[src/rtl/qpsk_pkg.sv]
`default_nettype none
// ============================================================================
// qpsk_pkg : shared state encoding, default constants and the head-detect compare
// Revision 1.0
// ============================================================================
package qpsk_pkg;

    typedef enum logic [1:0] {
        HUNT = 2'd0,
        RUN  = 2'd1,
        GAP  = 2'd2
    } state_t;

    localparam int SAMP_DIV_D  = 4;
    localparam int SPS_D       = 32;
    localparam int SYMS_D      = 32;
    localparam int THRESH_D    = 60;
    localparam int GAP_TICKS_D = 8;

    // Widening to int keeps -256 representable as a magnitude above any threshold.
    function automatic logic abs_gt(input logic signed [8:0] sample, input int thr);
        int s;
        s = int'(sample);
        return (s > thr) || (s < -thr);
    endfunction

endpackage
`default_nettype wire

[src/rtl/sample_tick_gen.sv]
`default_nettype none
// ============================================================================
// sample_tick_gen : modulo-SAMP_DIV divider with synchronous clear and tick out
// Revision 1.0
// ============================================================================
module sample_tick_gen #(
    parameter int SAMP_DIV = 4
) (
    input  logic clk,
    input  logic reset,
    input  logic clr,
    output logic tick
);

    localparam int c_w = (SAMP_DIV > 2) ? $clog2(SAMP_DIV) : 1;
    localparam logic [c_w-1:0] c_last = c_w'(SAMP_DIV - 1);

    logic [c_w-1:0] r_cnt;

    always_ff @(posedge clk) begin
        if (!reset) begin
            r_cnt <= '0;
        end else if (clr || (r_cnt == c_last)) begin
            r_cnt <= '0;
        end else begin
            r_cnt <= r_cnt + 1'b1;
        end
    end

    assign tick = (r_cnt == c_last);

endmodule
`default_nettype wire

[src/rtl/qpsk_rx_ctrl.sv]
`default_nettype none
// ============================================================================
// qpsk_rx_ctrl : QPSK receive frame sequencer (head hunt, sample/symbol timing,
//                accumulator control and bit-error-injection schedule)
// Revision 1.0
// ============================================================================
module qpsk_rx_ctrl
    import qpsk_pkg::*;
#(
    parameter int SAMP_DIV       = SAMP_DIV_D,
    parameter int SPS            = SPS_D,
    parameter int SYMS_PER_FRAME = SYMS_D,
    parameter int THRESH         = THRESH_D,
    parameter int GAP_TICKS      = GAP_TICKS_D
) (
    input  logic              clk,
    input  logic              reset,
    input  logic              enable,
    input  logic signed [8:0] channel_in,
    input  logic        [3:0] ber_period,
    output logic              samp_en,
    output logic        [4:0] phase_idx,
    output logic              acc_load,
    output logic              sym_strobe,
    output logic        [4:0] sym_idx,
    output logic              err_flip,
    output logic              frame_active,
    output logic              frame_done,
    output logic              frame_abort
);

    generate
        if (SAMP_DIV < 2 || SPS < 2 || SPS > 32 || SYMS_PER_FRAME < 1 ||
            SYMS_PER_FRAME > 32 || GAP_TICKS < 1 || GAP_TICKS > 256) begin : g_param_check
            $error("qpsk_rx_ctrl: parameter out of range");
        end
    endgenerate

    localparam logic [4:0] c_ph_last  = 5'(SPS - 1);
    localparam logic [4:0] c_sym_last = 5'(SYMS_PER_FRAME - 1);
    localparam logic [7:0] c_gap_last = 8'(GAP_TICKS - 1);

    state_t     r_state;
    logic       r_start;
    logic [4:0] r_phase_cnt;
    logic [4:0] r_sym_cnt;
    logic [3:0] r_err_cnt;
    logic [7:0] r_gap_cnt;

    logic w_tick;
    logic w_sym_end;
    logic w_frame_end;
    logic w_div_clr;
    logic w_flip;

    // r_phase_cnt counts samples taken since the load; the symbol closes on the
    // tick after the (SPS-1)th sample, giving SPS ticks per symbol.
    assign w_sym_end   = w_tick && (r_phase_cnt == c_ph_last);
    assign w_frame_end = (r_state == RUN) && enable && !r_start && w_sym_end &&
                         (r_sym_cnt == c_sym_last);
    assign w_div_clr   = r_start || w_frame_end;
    assign w_flip      = (ber_period != 4'd0) && (r_err_cnt == ber_period);

    sample_tick_gen #(
        .SAMP_DIV (SAMP_DIV)
    ) u_tick (
        .clk   (clk),
        .reset (reset),
        .clr   (w_div_clr),
        .tick  (w_tick)
    );

    always_ff @(posedge clk) begin
        if (!reset) begin
            r_state      <= HUNT;
            r_start      <= 1'b0;
            r_phase_cnt  <= 5'd0;
            r_sym_cnt    <= 5'd0;
            r_err_cnt    <= 4'd1;
            r_gap_cnt    <= 8'd0;
            samp_en      <= 1'b0;
            phase_idx    <= 5'd0;
            acc_load     <= 1'b0;
            sym_strobe   <= 1'b0;
            sym_idx      <= 5'd0;
            err_flip     <= 1'b0;
            frame_active <= 1'b0;
            frame_done   <= 1'b0;
            frame_abort  <= 1'b0;
        end else begin
            samp_en     <= 1'b0;
            acc_load    <= 1'b0;
            sym_strobe  <= 1'b0;
            err_flip    <= 1'b0;
            frame_done  <= 1'b0;
            frame_abort <= 1'b0;

            case (r_state)
                HUNT: begin
                    frame_active <= 1'b0;
                    if (enable && abs_gt(channel_in, THRESH)) begin
                        r_state <= RUN;
                        r_start <= 1'b1;
                    end
                end

                RUN: begin
                    if (!enable) begin
                        frame_abort  <= 1'b1;
                        frame_active <= 1'b0;
                        r_start      <= 1'b0;
                        r_state      <= HUNT;
                    end else if (r_start) begin
                        r_start      <= 1'b0;
                        acc_load     <= 1'b1;
                        frame_active <= 1'b1;
                        phase_idx    <= 5'd1;
                        sym_idx      <= 5'd0;
                        r_phase_cnt  <= 5'd0;
                        r_sym_cnt    <= 5'd0;
                    end else if (w_sym_end) begin
                        sym_strobe <= 1'b1;
                        sym_idx    <= r_sym_cnt;
                        err_flip   <= w_flip;
                        r_err_cnt  <= w_flip ? 4'd1 : r_err_cnt + 4'd1;
                        if (r_sym_cnt == c_sym_last) begin
                            frame_done   <= 1'b1;
                            frame_active <= 1'b0;
                            r_gap_cnt    <= 8'd0;
                            r_state      <= GAP;
                        end else begin
                            acc_load    <= 1'b1;
                            phase_idx   <= 5'd1;
                            r_phase_cnt <= 5'd0;
                            r_sym_cnt   <= r_sym_cnt + 5'd1;
                        end
                    end else if (w_tick) begin
                        samp_en     <= 1'b1;
                        phase_idx   <= r_phase_cnt + 5'd1;
                        r_phase_cnt <= r_phase_cnt + 5'd1;
                    end
                end

                GAP: begin
                    if (!enable) begin
                        r_state <= HUNT;
                    end else if (w_tick) begin
                        if (r_gap_cnt == c_gap_last) begin
                            r_state <= HUNT;
                        end else begin
                            r_gap_cnt <= r_gap_cnt + 8'd1;
                        end
                    end
                end

                default: r_state <= HUNT;
            endcase
        end
    end

endmodule
`default_nettype wire
[config.mk]
export PLATFORM = asap7
export DESIGN_NAME = qpsk_rx_ctrl
export DESIGN_NICKNAME = d
export VERILOG_FILES = /design/src/rtl/qpsk_pkg.sv /design/src/rtl/sample_tick_gen.sv /design/src/rtl/qpsk_rx_ctrl.sv
export SDC_FILE = /design/constraint.sdc
export NUM_CORES = 1
export LEC_CHECK = 0
export BUFFER_PORTS_ARGS = -buffer_cell BUFx2_ASAP7_75t_R
export CAP_MARGIN = 20
export CORE_ASPECT_RATIO = 0.6
export CORE_MARGIN = 0.5
export CORE_UTILIZATION = 45
export CORNER = BC
export CTS_BUF_LIST = BUFx4_ASAP7_75t_R BUFx8_ASAP7_75t_R
export CTS_CLUSTER_SIZE = 8
export DETAILED_ROUTE_END_ITERATION = 6
export GPL_TIMING_DRIVEN = 0
export PLACE_DENSITY_LB_ADDON = 0.08
export SYNTH_ARGS = -nofsm -noshare
export SYNTH_HDL_FRONTEND = slang
export SYNTH_HIERARCHICAL = 1
export SYNTH_MINIMUM_KEEP_SIZE = 0
export SYNTH_SLANG_ARGS = --single-unit
[constraint.sdc]
# times in ps, capacitances in fF
create_clock -name clk -period 510 [get_ports clk]
set_input_delay 102 -clock clk [delete_from_list [all_inputs] [get_ports clk]]
set_output_delay 102 -clock clk [all_outputs]
set_load 0.5 [all_outputs]
[asap7_excerpts/config.mk]
# From asap7/config.mk (excerpt)
# A value set with ?= is a default, which the design's own settings replace.
export DONT_USE_CELLS          = *x1p*_ASAP7* *xp*_ASAP7*
export DONT_USE_CELLS          += SDF* ICG*
export IO_PLACER_H             ?= M4
export IO_PLACER_V             ?= M5
export PLACE_DENSITY ?= 0.60
export MIN_ROUTING_LAYER       ?= M2
export MIN_CLK_ROUTING_LAYER   ?= M4
export MAX_ROUTING_LAYER       ?= M7
[asap7_excerpts/tech.lef]
# From asap7/lef/asap7_tech_1x_201209.lef (excerpt)
LAYER M1
  TYPE ROUTING ;
  DIRECTION VERTICAL ;
  PITCH 0.036 ;
  WIDTH 0.018 ;
END M1
LAYER M2
  TYPE ROUTING ;
  DIRECTION HORIZONTAL ;
  WIDTH 0.018 ;
  PITCH 0.045 0.036 ;
END M2
LAYER M3
  TYPE ROUTING ;
  DIRECTION VERTICAL ;
  PITCH 0.036 ;
  WIDTH 0.018 ;
END M3
LAYER M4
  TYPE ROUTING ;
  DIRECTION HORIZONTAL ;
  PITCH 0.048 ;
  WIDTH 0.024 ;
END M4
LAYER M5
  TYPE ROUTING ;
  DIRECTION VERTICAL ;
  PITCH 0.048 ;
  WIDTH 0.024 ;
END M5
LAYER M6
  TYPE ROUTING ;
  DIRECTION HORIZONTAL ;
  PITCH 0.064 ;
  WIDTH 0.032 ;
END M6
LAYER M7
  TYPE ROUTING ;
  DIRECTION VERTICAL ;
  PITCH 0.064 ;
  WIDTH 0.032 ;
  TYPE ROUTING ;
  DIRECTION VERTICAL ;
END M7
# From asap7/lef/asap7sc7p5t_28_R_1x_220121a.lef (excerpt)
SITE asap7sc7p5t
  CLASS CORE ;
  SIZE 0.054 BY 0.270 ;
END asap7sc7p5t
[asap7_excerpts/setRC.tcl]
# From asap7/setRC.tcl (excerpt)
# Resistance in kohm and capacitance in fF, per um of wire. Final timing uses extracted values instead.
set_layer_rc -layer M2 -resistance 4.62311E-02 -capacitance 1.84542E-01
set_layer_rc -layer M3 -resistance 3.63251E-02 -capacitance 1.53955E-01
set_layer_rc -layer M4 -resistance 2.03083E-02 -capacitance 1.89434E-01
set_layer_rc -layer M5 -resistance 1.93005E-02 -capacitance 1.71593E-01
set_layer_rc -layer M6 -resistance 1.18619E-02 -capacitance 1.76146E-01
set_layer_rc -layer M7 -resistance 1.25311E-02 -capacitance 1.47030E-01
set_wire_rc -signal -resistance 3.23151E-02 -capacitance 1.73323E-01
set_wire_rc -clock -resistance 5.13971E-02 -capacitance 1.44549E-01
[asap7_excerpts/cells.lib]
/* An excerpt, not the whole library; the values are those that the flow read. It holds, for a
   selection of cell families, the type with the most total area after synthesis (run 1). It also
   covers part of the worst setup path after synthesis (run 1). Delay tables are given for some arcs
   of that path, cut to the rows and columns near its slews and loads. All files have the units and
   conditions of the first. Everything else is left out. */
/* asap7/lib/NLDM/asap7sc7p5t_INVBUF_RVT_FF_nldm_220122.lib.gz */
library (asap7sc7p5t_INVBUF_RVT_FF_nldm_211120) {
  delay_model : table_lookup;
  capacitive_load_unit (1,ff);
  leakage_power_unit : "1pW";
  time_unit : "1ps";
  voltage_unit : "1V";
  nom_temperature : 0;
  nom_voltage : 0.77;
  operating_conditions (PVT_0P77V_0C) {
    process : 1;
    temperature : 0;
    voltage : 0.77;
  }
  lu_table_template (delay_template_7x7_x1) {
    variable_1 : input_net_transition;
    variable_2 : total_output_net_capacitance;
  }
  cell (BUFx2_ASAP7_75t_R) {
    area : 0.0729;
    leakage_power () {
      value : 86.9786;
    }
    pin (Y) {
      direction : output;
      function : "A";
    }
    pin (A) {
      direction : input;
      capacitance : 0.577042;
    }
  }
  cell (BUFx6f_ASAP7_75t_R) {
    area : 0.1458;
    pin (Y) {
      direction : output;
      function : "A";
      timing () {
        related_pin : "A";
        timing_sense : positive_unate;
        timing_type : combinational;
        cell_fall (delay_template_7x7_x1) {
          index_1 ("10, 20, 40");
          index_2 ("5.76, 11.52");
          values ( \
            "14.9841, 17.745", \
            "18.0847, 20.795", \
            "22.59, 25.426" \
          );
        }
      }
    }
    pin (A) {
      direction : input;
      capacitance : 1.33316;
    }
  }
  cell (INVx1_ASAP7_75t_R) {
    area : 0.04374;
    leakage_power () {
      value : 32.6162;
    }
    pin (Y) {
      direction : output;
      function : "!A";
    }
    pin (A) {
      direction : input;
      capacitance : 0.683716;
    }
  }
}
/* asap7/lib/NLDM/asap7sc7p5t_SIMPLE_RVT_FF_nldm_211120.lib.gz */
library (asap7sc7p5t_SIMPLE_RVT_FF_nldm_250407) {
  lu_table_template (delay_template_7x7) {
    variable_1 : input_net_transition;
    variable_2 : total_output_net_capacitance;
  }
  cell (AND2x2_ASAP7_75t_R) {
    area : 0.08748;
    cell_leakage_power : 91.3895;
    leakage_power () {
      value : 91.3895;
    }
    pin (Y) {
      direction : output;
      function : "(A * B)";
    }
    pin (A) {
      direction : input;
      capacitance : 0.565527;
    }
    pin (B) {
      direction : input;
      capacitance : 0.577011;
    }
  }
  cell (AND3x2_ASAP7_75t_R) {
    area : 0.10206;
    pin (Y) {
      direction : output;
      function : "(A * B * C)";
      timing () {
        related_pin : "B";
        timing_sense : positive_unate;
        timing_type : combinational;
        cell_rise (delay_template_7x7) {
          index_1 ("10, 20");
          index_2 ("1.44, 2.88, 5.76");
          values ( \
            "21.4611, 24.3906, 29.2467", \
            "23.4622, 26.3911, 31.2366" \
          );
        }
      }
    }
    pin (A) {
      direction : input;
      capacitance : 0.654126;
    }
    pin (B) {
      direction : input;
      capacitance : 0.612335;
    }
    pin (C) {
      direction : input;
      capacitance : 0.645518;
    }
  }
  cell (NAND2x1_ASAP7_75t_R) {
    area : 0.08748;
    pin (Y) {
      direction : output;
      function : "(!A) + (!B)";
      timing () {
        related_pin : "B";
        timing_sense : negative_unate;
        timing_type : combinational;
        cell_rise (delay_template_7x7) {
          index_1 ("10, 20");
          index_2 ("0.72, 1.44");
          values ( \
            "7.80387, 9.91639", \
            "10.0462, 12.84" \
          );
        }
        cell_fall (delay_template_7x7) {
          index_1 ("5, 10");
          index_2 ("2.88, 5.76");
          values ( \
            "9.56679, 15.401", \
            "11.0664, 16.9149" \
          );
        }
      }
    }
    pin (A) {
      direction : input;
      capacitance : 1.07898;
    }
    pin (B) {
      direction : input;
      capacitance : 1.08055;
    }
  }
  cell (OR3x1_ASAP7_75t_R) {
    area : 0.08748;
    cell_leakage_power : 72.8067;
    leakage_power () {
      value : 72.8067;
    }
    pin (Y) {
      direction : output;
      function : "(A) + (B) + (C)";
      timing () {
        related_pin : "C";
        timing_sense : positive_unate;
        timing_type : combinational;
        cell_fall (delay_template_7x7) {
          index_1 ("10, 20");
          index_2 ("1.44, 2.88");
          values ( \
            "23.1986, 27.4568", \
            "24.8895, 29.1497" \
          );
        }
      }
    }
    pin (A) {
      direction : input;
      capacitance : 0.653695;
    }
    pin (B) {
      direction : input;
      capacitance : 0.613187;
    }
    pin (C) {
      direction : input;
      capacitance : 0.646268;
    }
  }
  cell (OR5x1_ASAP7_75t_R) {
    area : 0.11664;
    pin (Y) {
      direction : output;
      function : "(A) + (B) + (C) + (D) + (E)";
      timing () {
        related_pin : "E";
        timing_sense : positive_unate;
        timing_type : combinational;
        cell_fall (delay_template_7x7) {
          index_1 ("20, 40, 80");
          index_2 ("1.44, 2.88");
          values ( \
            "36.968, 42.1233", \
            "39.3605, 44.5211", \
            "42.4702, 47.7857" \
          );
        }
      }
    }
    pin (A) {
      direction : input;
      capacitance : 0.56734;
    }
    pin (B) {
      direction : input;
      capacitance : 0.522478;
    }
    pin (C) {
      direction : input;
      capacitance : 0.520474;
    }
    pin (D) {
      direction : input;
      capacitance : 0.52088;
    }
    pin (E) {
      direction : input;
      capacitance : 0.561649;
    }
  }
}
/* asap7/lib/NLDM/asap7sc7p5t_SEQ_RVT_FF_nldm_220123.lib */
library (asap7sc7p5t_SEQ_RVT_FF_nldm_220123) {
  cell (DFFHQNx1_ASAP7_75t_R) {
    area : 0.2916;
    leakage_power () {
      value : 150.698;
    }
    pin (QN) {
      direction : output;
      function : "IQN";
    }
    pin (CLK) {
      direction : input;
      capacitance : 0.52201;
    }
    pin (D) {
      direction : input;
      capacitance : 0.62135;
    }
    ff (IQN,IQNN) {
      clocked_on : "CLK";
      next_state : "!D";
    }
  }
}
; Word level (Yosys, flattened, before mapping)
; Cells that the tools add are included.
[word_totals]
register_bits = 44
latch_bits = 0
ram_bits = 0
mem_bits_ro = 0
input_bits = 16
output_inout_bits = 17
wordCells = 127
n_memories = 0
[op_classes]
n_addsub = 5
n_mul = 0
div = 0
order_cmp = 2
n_eq_ne = 24
shifts = 0
mux = 44
bitwise_logic = 5
n_reduce_logical = 31
[ops]
columns = op, n
row1 = 5-bit 2-to-1 mux, 12
row2 = 8-bit 2-to-1 mux, 7
row3 = 2-bit 2-to-1 mux, 8
row4 = "2-bit inequality test, second input constant", 8
row5 = 8-bit one-hot mux with 2 select lines, 1
row6 = "3-bit inequality test, second input constant", 5
row7 = 1-bit 2-to-1 mux, 12
row8 = 4-bit AND reduction, 3
row9 = "5-bit by 1-bit adder with 5-bit output, second input constant", 2
row10 = "5-bit == test, second input constant", 2
row11 = 5-bit OR reduction, 2
row12 = "9-bit by 7-bit greater-than comparator with 1-bit output, second input constant", 1
row13 = "9-bit by 7-bit less-than comparator with 1-bit output, second input constant", 1
row14 = 3-bit AND reduction, 3
row15 = "8-bit by 1-bit adder with 8-bit output, second input constant", 1
row16 = "8-bit by 3-bit == test with 1-bit output, second input constant", 1
row17 = 8-bit AND reduction, 1
row18 = 1-bit logical AND, 7
row19 = 2-bit one-hot mux with 3 select lines, 1
row20 = 6-bit AND reduction, 1
row21 = 2-bit nonzero test, 3
row22 = 1-bit inverter, 5
row23 = "4-bit by 1-bit adder with 4-bit output, second input constant", 1
row24 = "2-bit == test, second input constant", 2
row25 = 17 further kinds, 21

; Depth between registers and ports, before layout
; Gate-level depths: netlist (run 1).
[logic_depth]
depth_word = 8
ltp_mapped = 8
mapped_depth_nobuf = 6

; Hierarchy
; The synthesis (run 1) kept the hierarchy.
[by_module_without_submodules]
columns = mod, n_inst, cells_each, area_per_inst_um2, seq_area_each_um2
row1 = qpsk_rx_ctrl, 1, 241, 30.312, 11.081
row2 = sample_tick_gen, 1, 7, 1.079, 0.583

; Worst setup path after synthesis (run 1)
; Ideal clock, no wire load.
[synth_timing]
path_kind = input to register
startpoint = in enable
endpoint = reg r_err_cnt[2]
setup_ps = 15.2
arrival_time_ps = 226.7
required_time_ps = 494.8
path_slack_ps = 268.1
cell_stages = 6
path_buffers = 1
cell_sequence = NAND2x1 -> OR5x1 -> BUFx6f -> OR3x1 -> NAND2x1 -> AND3x2
[synth_between]
elab_chain_len = 1
[synth_rtl]
columns = item, line
row1 = "start, declared", qpsk_rx_ctrl.sv:18  ; input logic enable,
row2 = 4-bit AND reduction (no line), n/a
row3 = "end signal, assigned", qpsk_rx_ctrl.sv:125  ; r_err_cnt <= w_flip ? 4'd1 : r_err_cnt + 4'd1;
row4 = "end, declared", qpsk_rx_ctrl.sv:47  ; logic [3:0] r_err_cnt;
; No other way between the ends.
; A chain may end at the register's enable or synchronous reset.

; Worst setup path in the final report (run 1)
[layout_timing]
startpoint = reg r_phase_cnt[0]
endpoint = reg r_err_cnt[2]
[layout_between]
elab_chain_len = 3
[layout_rtl]
columns = item, line
row1 = "start, declared", qpsk_rx_ctrl.sv:45  ; logic [4:0] r_phase_cnt;
row2 = "start signal, assigned", qpsk_rx_ctrl.sv:140  ; r_phase_cnt <= r_phase_cnt + 5'd1;
row3 = 5-bit == test, qpsk_rx_ctrl.sv:58  ; assign w_sym_end = w_tick && (r_phase_cnt == c_ph_last);
row4 = 1-bit logical AND, qpsk_rx_ctrl.sv:58
row5 = 4-bit AND reduction (no line), n/a
; No other way between the ends.

; Cells and area after synthesis (run 1), for the excerpt's cell types
[synth_cells_by_type]
columns = cell_type, n, total_area_um2
row1 = DFFHQNx1, 40, 11.664
row2 = INVx1, 38, 1.662
row3 = AND2x2, 17, 1.487
row4 = BUFx2, 14, 1.021
row5 = OR3x1, 11, 0.962
row6 = NAND2x1, 10, 0.875
row7 = OR5x1, 5, 0.583
row8 = BUFx6f, 2, 0.292
row9 = AND3x2, 2, 0.204
row10 = types not in the excerpt (26), 109, 12.641
row11 = total, 248, 31.391

; Worst setup path after synthesis (run 1), arc by arc
; Ideal clock, no wire load.
[synth_launch]
path_kind = input to register
input_arrival_ps = 102.0
[synth_path_arcs]
columns = cell_type, arc, edges, input_slew_ps, load_cap_fF, cell_delay_ps, t_out_ps
row1 = NAND2x1, B to Y, rise to fall, 0.0, 3.71, 9.7, 111.7
row2 = OR5x1, E to Y, fall to fall, 20.4, 2.61, 41.2, 153.0
row3 = BUFx6f, A to Y, fall to fall, 21.4, 10.35, 20.6, 173.5
row4 = OR3x1, C to Y, fall to fall, 12.5, 1.68, 24.3, 197.9
row5 = NAND2x1, B to Y, fall to rise, 13.7, 0.61, 8.3, 206.2
row6 = AND3x2, B to Y, rise to rise, 13.8, 0.62, 20.6, 226.7
[synth_path_end]
arrival_time_ps = 226.7
required_time_ps = 494.8
path_slack_ps = 268.1

==> run_results.csv, run 1 <==
group,metric,value,unit
status,status,"complete, no violations",
final_layout,diodes,0,
sta,hold_viol,0,
drt,avgViaCountPerCell,6.90,
cts,cts-root-buf,"BUFx4",
power,power_frac_seq,58.3,%
yosys,syn_inst,248,
setup_path,arrival,273,ps
cts,cts_setup_buffers,0,
drt,wl_m2,291,um
global_route,grt_pass1_wl,954,um
final_layout,layout_commonest_cell,"BUFx2",
yosys,ys_seq_area_share,37.2,%
setup_path,reg2reg_depth,7,
final_layout,mostFrequentLayoutCells,"BUFx2 (46), DFFHQNx1 (40), INVx1 (38)",
drt,route.antenna.remaining_nets,0,
floorplan,dieArea,88.0,um2
cts,numCtsBuffers,5,
floorplan,die_y,7.47,um
yosys,post_synth.cell_area_avg,0.127,um2
hold_path,min-delay-start,"u_tick/r_cnt[0]",
global_route,overflow,0,
floorplan,core,66.4,um2
global_route,grt_use_total,8.34,%
floorplan,die_w,11.8,um
sta,finalCritPeriodShare,46.6,%
setup_path,criticalPathCategory,"register to register",
sta,rsz0062_at_grt,"no",
floorplan,row_count,23,
drt,first_pass_iters,4,
flow_run,max-cap-violations,0,
placed_design,place_congestion,0.524,
setup_path,required,546,ps
power,p_int,0.157,mW
sta,timing.fmax,4210,MHz
sta,setup_violations,0,
placed_design,port-buffer-count,32,
hold_path,hp-class,"register to register",
final_layout,fin_util,53.8,%
yosys,syn_area,31.4,um2
cts,worstSkewPairLatency,42,ps
floorplan,io_pins,33,
cts,clk_path_buf_depth,2,
hold_path,min_path_cells,1,
final_layout,fillers,357,
drt,drc,0,
drt,drtIter0Drc,58,
setup_path,cp-end-kind,"register",
global_route,grt_pass1_vias,2111,
drt,wl_m4,44,um
placed_design,dpl.hpwl,437,um
final_layout,area_delta_synth_final,13.8,%
floorplan,start_util,47.3,%
setup_path,r2r-start,"r_phase_cnt[0]",
sta,maxSlewViolCount,0,
sta,setup_ws,272,ps
drt,vias,2299,
placed_design,preCtsSetupSlack,234,ps
drt,wl,571,um
power,swShare,24.3,%
drt,m3_length,227,um
sta,skew,2.50,ps
yosys,post_synth_num_cell_types,35,
cts,cts_tree,"built",
cts,cts_resized,0,
yosys,synth_warnings,33,
sta,slew_headroom,86.4,%
power,power_switching,0.0504,mW
power,power_density,5810,nW/um2
yosys,synth-seq-cells,40,
power,leakage,22.4,nW
sta,tns,0,ps
sta,worst_slew_pin_slew,43.6,ps
setup_path,critPathMaxFanout,10,
drt,drt-wirelength-per-cell,1.71,um
sta,holdWs,45.0,ps
power,vdd_drop_max,3.17,mV
cts,hold_buffers,0,
global_route,grt_max_degree,12,
cts,htreeDepth,2,
power,clkPwrFrac,32.0,%
setup_path,cp-start-kind,"register",
power,p_comb_share,9.7,%
yosys,syn_nets,264,
sta,layout_min_cycle_time,238,ps
final_layout,final_nets,303,
cts,cts_sinks,40,
cts,clkTransAtPathRegs,17,ps
final_layout,drive_gt1_share,36.2,%
setup_path,crit_path_start,"r_phase_cnt[0]",
cell type report:
| type | count | area (um2) | share of cell area, % |
|---|---|---|---|
| tap | 46 | 1.34 | 3.75 |
| clock inverter | 1 | 0.0583 | 0.163 |
| timing repair buffer | 32 | 2.33 | 6.53 |
| inverter | 38 | 1.66 | 4.65 |
| clock buffer | 6 | 0.612 | 1.71 |
| sequential | 40 | 11.7 | 32.6 |
| buffer | 17 | 1.40 | 3.92 |
| multi-input combinational | 153 | 16.7 | 46.6 |
worst max-delay path, stage by stage (launching register included):
cell and delay (ps):
DFFHQNx1 54, OR5x1 39, BUFx6f 17, OR5x1 41, BUFx6f 21, OR3x1 26
NAND2x1 9, AND3x2 21
path summary, 6_finish.rpt:
| kind | end | slack (ps) |
|---|---|---|
| max | r_err_cnt[2] | 272 |
| min | u_tick/r_cnt[0] | 45 |
| max reg2reg | r_err_cnt[2] | 272 |
| min reg2reg | u_tick/r_cnt[0] | 45 |
registers in the layout (all words and copies together) (netlist names):
name	count
r_state	2
r_err_cnt	4
samp_en	1
r_gap_cnt	8
r_sym_cnt	5
acc_load	1
phase_idx	5
frame_abort	1
frame_done	1
err_flip	1
sym_strobe	1
frame_active	1
r_start	1
u_tick/r_cnt	2
sym_idx	5
r_phase_cnt	1
stage by stage:
stage	power [mW]	instance area, um2	instances
floorplan	0.140	31.4	248
CTS	0.209	35.7	333
global placement	0.146	35.1	326
finish	0.208	35.7	333
global route	0.213	35.7	333
detailed placement	0.146	35.1	326
kinds of logic (layout without fill, tap and decap cells):
family,count (synthesis),count (layout),share of synthesized area [%]
simple gates,98,98,30.0
buf+inv,55,94,9.75
compound gates,49,49,20.0
flops,40,40,37.2
xor+xnor,6,6,3.11
per-layer routing:
layer	track usage (%)	vias to the layer above	share of wire [%]
M7	0	-	0
M6	0	0	0
M5	1.53	0	1.4
M4	2.77	15	7.7
M3	13.3	104	40
M2	23.6	1228	51
M1	-	952	-
synthesized netlist by cell type:
cell type	instances	area, um2
AO22x1	1	0.131
AOI221x1	1	0.204
AND4x1	9	0.919
DFFHQNx1	40	11.7
AOI211x1	1	0.175
XNOR2x2	3	0.481
OA31x2	4	0.875
AND3x1	16	1.40
INVx1	38	1.66
OR5x1	5	0.583
BUFx2	14	1.02
OR3x1	11	0.962
OR4x2	1	0.117
AO221x1	1	0.146
AND5x1	5	0.583
AND3x2	2	0.204
BUFx6f	2	0.292
NAND2x1	10	0.875
NOR2x1	7	0.612
XOR2x2	2	0.321
OAI22x1	5	0.729
OR2x2	3	0.262
XOR2x1	1	0.175
OR4x1	9	0.919
AO21x1	4	0.350
OAI21x1	5	0.583
BUFx3	1	0.0875
NOR3x1	2	0.321
AO32x1	7	0.816
OA21x2	8	0.816
AND2x2	17	1.49
AO222x2	1	0.175
OA211x2	7	0.816
NAND3x1	1	0.160
AOI21x1	4	0.467
power groups by stage:
stage                     clock (mW)  combinational, mW  sequential, mW
after floorplan                    0             0.0140           0.125
after global placement             0             0.0200           0.126
after detailed placement           0             0.0201           0.126
after CTS                     0.0674             0.0201           0.121
after global routing          0.0708             0.0212           0.121
final                         0.0665             0.0201           0.121
No activity file was read; power rests on OpenSTA's default activity.
==> run 2, diff against run 1 <==
==> constraint.sdc (replaced) <==
# times in ps, capacitances in fF
create_clock -name clk -period 240 [get_ports clk]
set_input_delay 48 -clock clk [delete_from_list [all_inputs] [get_ports clk]]
set_output_delay 48 -clock clk [all_outputs]
set_load 0.5 [all_outputs]
==> run_results.csv, run 2 (synthesized netlist as in run 1, its figures left out) <==
group,metric,value,unit
setup_path,path_cells,"OR5x1, BUFx6f, OR5x1, BUFx6f, OR3x1, NAND2x1, AND3x2",
setup_path,crit_buf_inv,2,
drt,avgViaCountPerCell,6.93,
sta,slew_headroom,86.4,%
hold_path,hp-class,"primary input to register",
drt,wl_m4,42,um
setup_path,required,276,ps
cts,cts-root-buf,"BUFx4",
power,vdd_drop_max,6.74,mV
sta,maxSlewViolCount,0,
cts,cts_sinks,40,
final_layout,largest_reg_flops,8,
global_route,grt_max_degree,12,
sta,tns,0,ps
power,power_density,12300,nW/um2
drt,drtIter0Drc,77,
drt,top_layer,"M5",
setup_path,arrival,266,ps
setup_path,cp-start-kind,"register",
final_layout,layout_commonest_cell,"BUFx2",
sta,hold_viol,0,
setup_path,rr_endpoint,"r_err_cnt[2]",
flow_run,max-cap-violations,0,
floorplan,start_util,47.3,%
sta,setup_violations,0,
floorplan,die_w,11.8,um
setup_path,crit_slowest_cell,"DFFHQNx2",
setup_path,reg2reg_depth,7,
setup_path,critPathMaxStageDelay,49,ps
hold_path,min_path_cells,4,
floorplan,io_pins,33,
floorplan,dieArea,88.0,um2
setup_path,criticalPathCategory,"register to register",
cts,clkTransAtPathRegs,18,ps
setup_path,rrSetupSlack,9,ps
sta,timing.fmax,4340,MHz
cts,hold_buffers,0,
sta,skew,2.56,ps
status,status,"complete, no violations",
hold_path,min_to,"err_flip",
drt,vias,2315,
placed_design,port-buffer-count,32,
sta,finalCritPeriodShare,96.1,%
floorplan,core,66.4,um2
sta,rsz0062_at_grt,"no",
final_layout,top_register,"r_gap_cnt",
final_layout,area_delta_synth_final,14.2,%
final_layout,final_nets,304,
final_layout,diodes,0,
drt,drt-wirelength-per-cell,1.72,um
cts,clk_path_buf_depth,2,
drt,drc,0,
drt,m3_length,229,um
final_layout,mostFrequentLayoutCells,"BUFx2 (46), DFFHQNx1 (39), INVx1 (38)",
cts,htreeDepth,2,
final_layout,stdcell_count,334,
setup_path,cp-end-kind,"register",
floorplan,row_count,23,
setup_path,cp_top_family,"simple AND/OR/NAND/NOR gates",
hold_path,min-delay-start,"ber_period[1]",
placed_design,dpl.hpwl,437,um
drt,wl,573,um
sta,worst_slew_pin_slew,43.6,ps
global_route,grt_pass1_wl,954,um
sta,layout_min_cycle_time,231,ps
cts,worstSkewPairLatency,42,ps
final_layout,drive_gt1_share,36.8,%
placed_design,dp.cells,326,
drt,wl_m2,290,um
setup_path,critPathMaxFanout,10,
cts,cts_tree,"built",
global_route,overflow,0,
placed_design,place_congestion,0.524,
floorplan,die_y,7.47,um
setup_path,r2r-start,"r_phase_cnt[0]",
global_route,grt_pass1_vias,2111,
cts,numCtsBuffers,5,
drt,first_pass_iters,3,
power,leakage,22.6,nW
global_route,grt_use_total,8.34,%
drt,route.antenna.remaining_nets,0,
==> run 2: cell count changes in the layout (fill, tap and decap cells not counted) <==
cell      before  now
BUFx3          1    2
DFFHQNx2       0    1
DFFHQNx1      40   39
==> run 2: worst min-delay path, stage by stage <==
cell     delay (ps)
BUFx2            12
AOI21x1           5
OR3x1            12
NOR2x1            6
==> run 2: area by class of cell <==
| cell class | instances | area [um2] |
|---|---|---|
| fill | 358 | 30.6 |
| clock buffer | 6 | 0.612 |
| timing repair buffer | 33 | 2.42 |
| buffer | 17 | 1.40 |
| inverter | 38 | 1.66 |
| sequential | 40 | 11.7 |
| clock inverter | 1 | 0.0583 |
| tap | 46 | 1.34 |
| multi-input combinational | 153 | 16.7 |
==> run 2: how the worst max path moves through the flow <==
stage	from	to	slack, ps	depth (start not counted)
finish	r_phase_cnt[0]	r_err_cnt[2]	9	7
global route	phase_idx[1]	r_err_cnt[2]	2	7
CTS	r_phase_cnt[0]	r_err_cnt[2]	3	7
detailed placement	r_phase_cnt[0]	r_err_cnt[2]	-2	7
global placement	r_phase_cnt[0]	r_err_cnt[2]	-3	7
floorplan	r_phase_cnt[0]	r_err_cnt[2]	11	7
==> run 2: through the flow <==
step           worst slack [ps]  total power, mW  hold WS (ps)  util [%]  cell area [um2]
6_report                   9.47            0.442          29.6      54.0             35.8
5_1_grt                    2.14            0.453          29.9      54.0             35.8
4_1_cts                    2.79            0.444          29.7      53.8             35.7
3_5_place_dp              -1.92            0.310          44.4      52.8             35.1
3_3_place_gp              -3.26            0.309          44.1      52.8             35.1
2_1_floorplan              10.7            0.296          42.6         -             31.4
==> run 2: metal layers <==
| layer | vias up | GRT usage (%) |
|---|---|---|
| M3 | 112 | 13.3 |
| M1 | 954 | - |
| M7 | - | 0 |
| M6 | 0 | 0 |
| M5 | 0 | 1.53 |
| M4 | 17 | 2.77 |
| M2 | 1232 | 23.6 |
==> run 2: what timing repair did <==
action                     CTS  global route
setup buffers                0             1
setup endpoints to repair    0             1
gates resized for setup      0             1
==> run 2: report_power, final <==
group / switching (mW) / internal [mW] / total (mW)
logic: 0.0242 / 0.0186 / 0.0428
registers: 0.00308 / 0.254 / 0.257
clock network: 0.0802 / 0.0613 / 0.141
==> run 3, diff against run 2 <==
--- a/config.mk
+++ b/config.mk
@@ -9,7 +9,7 @@
 export CAP_MARGIN = 20
 export CORE_ASPECT_RATIO = 0.6
 export CORE_MARGIN = 0.5
-export CORE_UTILIZATION = 45
+export CORE_UTILIZATION = 43
 export CORNER = BC
 export CTS_BUF_LIST = BUFx4_ASAP7_75t_R BUFx8_ASAP7_75t_R
 export CTS_CLUSTER_SIZE = 8
==> run_results.csv, run 3 (synthesized netlist as in run 1, its figures left out) <==
group,metric,value,unit
status,status,"complete, no violations",
setup_path,critPathMaxFanout,10,
sta,rsz0062_at_grt,"no",
final_layout,drive_gt1_share,36.6,%
global_route,grt_use_total,8.26,%
setup_path,criticalPathCategory,"register to register",
drt,wl,583,um
placed_design,place_congestion,0.537,
sta,maxSlewViolCount,0,
final_layout,diodes,0,
floorplan,row_count,24,
setup_path,critPathMaxStageDelay,53,ps
sta,tns,0,ps
setup_path,cp-start-kind,"register",
sta,slew_headroom,86.3,%
final_layout,design_area,35.8,um2
final_layout,final_nets,303,
sta,worst_slew_pin_slew,43.8,ps
flow_run,max-cap-violations,0,
cts,clkTransAtPathRegs,18,ps
floorplan,die_y,7.62,um
placed_design,dp.cells,328,
global_route,use_m2,22.8,%
cts,hold_buffers,0,
drt,drc,0,
power,leakage,22.5,nW
final_layout,area_delta_synth_final,14.1,%
sta,timing.fmax,4300,MHz
placed_design,port-buffer-count,32,
final_layout,mostFrequentLayoutCells,"BUFx2 (46), DFFHQNx1 (39), INVx1 (38)",
setup_path,cp_top_family,"simple AND/OR/NAND/NOR gates",
setup_path,crit_buf_inv,2,
global_route,overflow,0,
sta,finalCritPeriodShare,96.8,%
setup_path,r2r-start,"r_phase_cnt[0]",
setup_path,required,276,ps
cts,cts_tree,"built",
drt,drt-wirelength-per-cell,1.74,um
floorplan,dieArea,91.6,um2
drt,route.antenna.remaining_nets,0,
floorplan,start_util,44.2,%
cts,cts-root-buf,"BUFx4",
setup_path,crit_path_start,"r_phase_cnt[0]",
drt,m3_length,223,um
final_layout,stdcell_count,335,
global_route,grt_pass1_wl,970,um
power,vdd_drop_max,5.53,mV
placed_design,post_dp_cell_area,35.1,um2
sta,layout_min_cycle_time,232,ps
cts,worstSkewPairLatency,42,ps
sta,setup_violations,0,
global_route,busiest_layer,"M2",
global_route,grt_max_degree,12,
drt,vias,2322,
drt,drtIter0Drc,28,
final_layout,top_register,"r_gap_cnt",
setup_path,crit_slowest_cell,"DFFHQNx2",
drt,first_pass_iters,2,
final_layout,layout_commonest_cell,"BUFx2",
power,power_density,12300,nW/um2
drt,wl_m2,302,um
global_route,m4_usage,3.16,%
cts,clk_path_buf_depth,2,
floorplan,io_pins,33,
hold_path,min-delay-start,"ber_period[1]",
global_route,grt_pass1_vias,2101,
floorplan,core,71.0,um2
setup_path,arrival,268,ps
power,finalPower,0.442,mW
cts,numCtsBuffers,5,
placed_design,dpl.hpwl,440,um
floorplan,die_w,12.0,um
sta,hold_viol,0,
drt,avgViaCountPerCell,6.93,
drt,wl_m4,43,um
final_layout,largest_reg_flops,8,
setup_path,cp-end-kind,"register",
cts,htreeDepth,2,
hold_path,hp-class,"primary input to register",
cts,cts_sinks,40,
global_route,use_m3,12.4,%
sta,skew,2.80,ps
cts,cts_setup_buffers,0,
setup_path,path_cells,"OR5x1, BUFx6f, OR5x1, BUFx6f, OR3x1, NAND2x1, AND3x2",
-- run 3: changes by cell type in the layout (fill, tap and decap cells not counted) --
cell / delta
BUFx3: -1
-- run 3: path summary, 6_finish.rpt --
kind | depth (start not counted) | slack, ps | end
min reg2reg | 1 | 45 | u_tick/r_cnt[0]
max | 7 | 8 | r_err_cnt[2]
min | 4 | 29 | err_flip
max reg2reg | 7 | 8 | r_err_cnt[2]
-- run 3: worst min-delay path, stage by stage --
cell and delay (ps):
BUFx2 12, AOI21x1 6, OR3x1 12, NOR2x1 6
-- run 3: where the power goes --
group          leakage [nW]  internal (mW)  switching, mW
Clock                 0.489         0.0613         0.0807
Sequential             6.59          0.254        0.00316
Combinational          15.4         0.0186         0.0240
-- run 3: final cells by class --
type                       count  area (um2)
fill                         390        35.2
multi-input combinational    153        16.7
sequential                    40        11.7
timing repair buffer          32        2.33
inverter                      38        1.66
buffer                        17        1.40
tap                           48        1.40
clock buffer                   6       0.612
clock inverter                 1      0.0583
-- run 3: layer usage --
layer,part of all wire (%),vias up
M7,0,-
M6,0,0
M5,2.1,0
M4,7.4,17
M3,38,121
M2,52,1232
M1,-,952
-- run 3: metrics by stage --
stage	util, %	hold WS [ps]	setup slack, ps
global route	50.4	29.0	2.21
CTS	50.4	28.6	2.91
detailed placement	49.4	44.4	-1.64
floorplan	-	42.6	10.7
global placement	49.4	44.1	-3.26
finish	50.4	29.1	7.68
-- run 3: repair_timing --
action,4_1_cts,5_1_grt
setup endpoints to repair,0,1
resized for setup,0,1
endpoints found under the hold margin,0,0
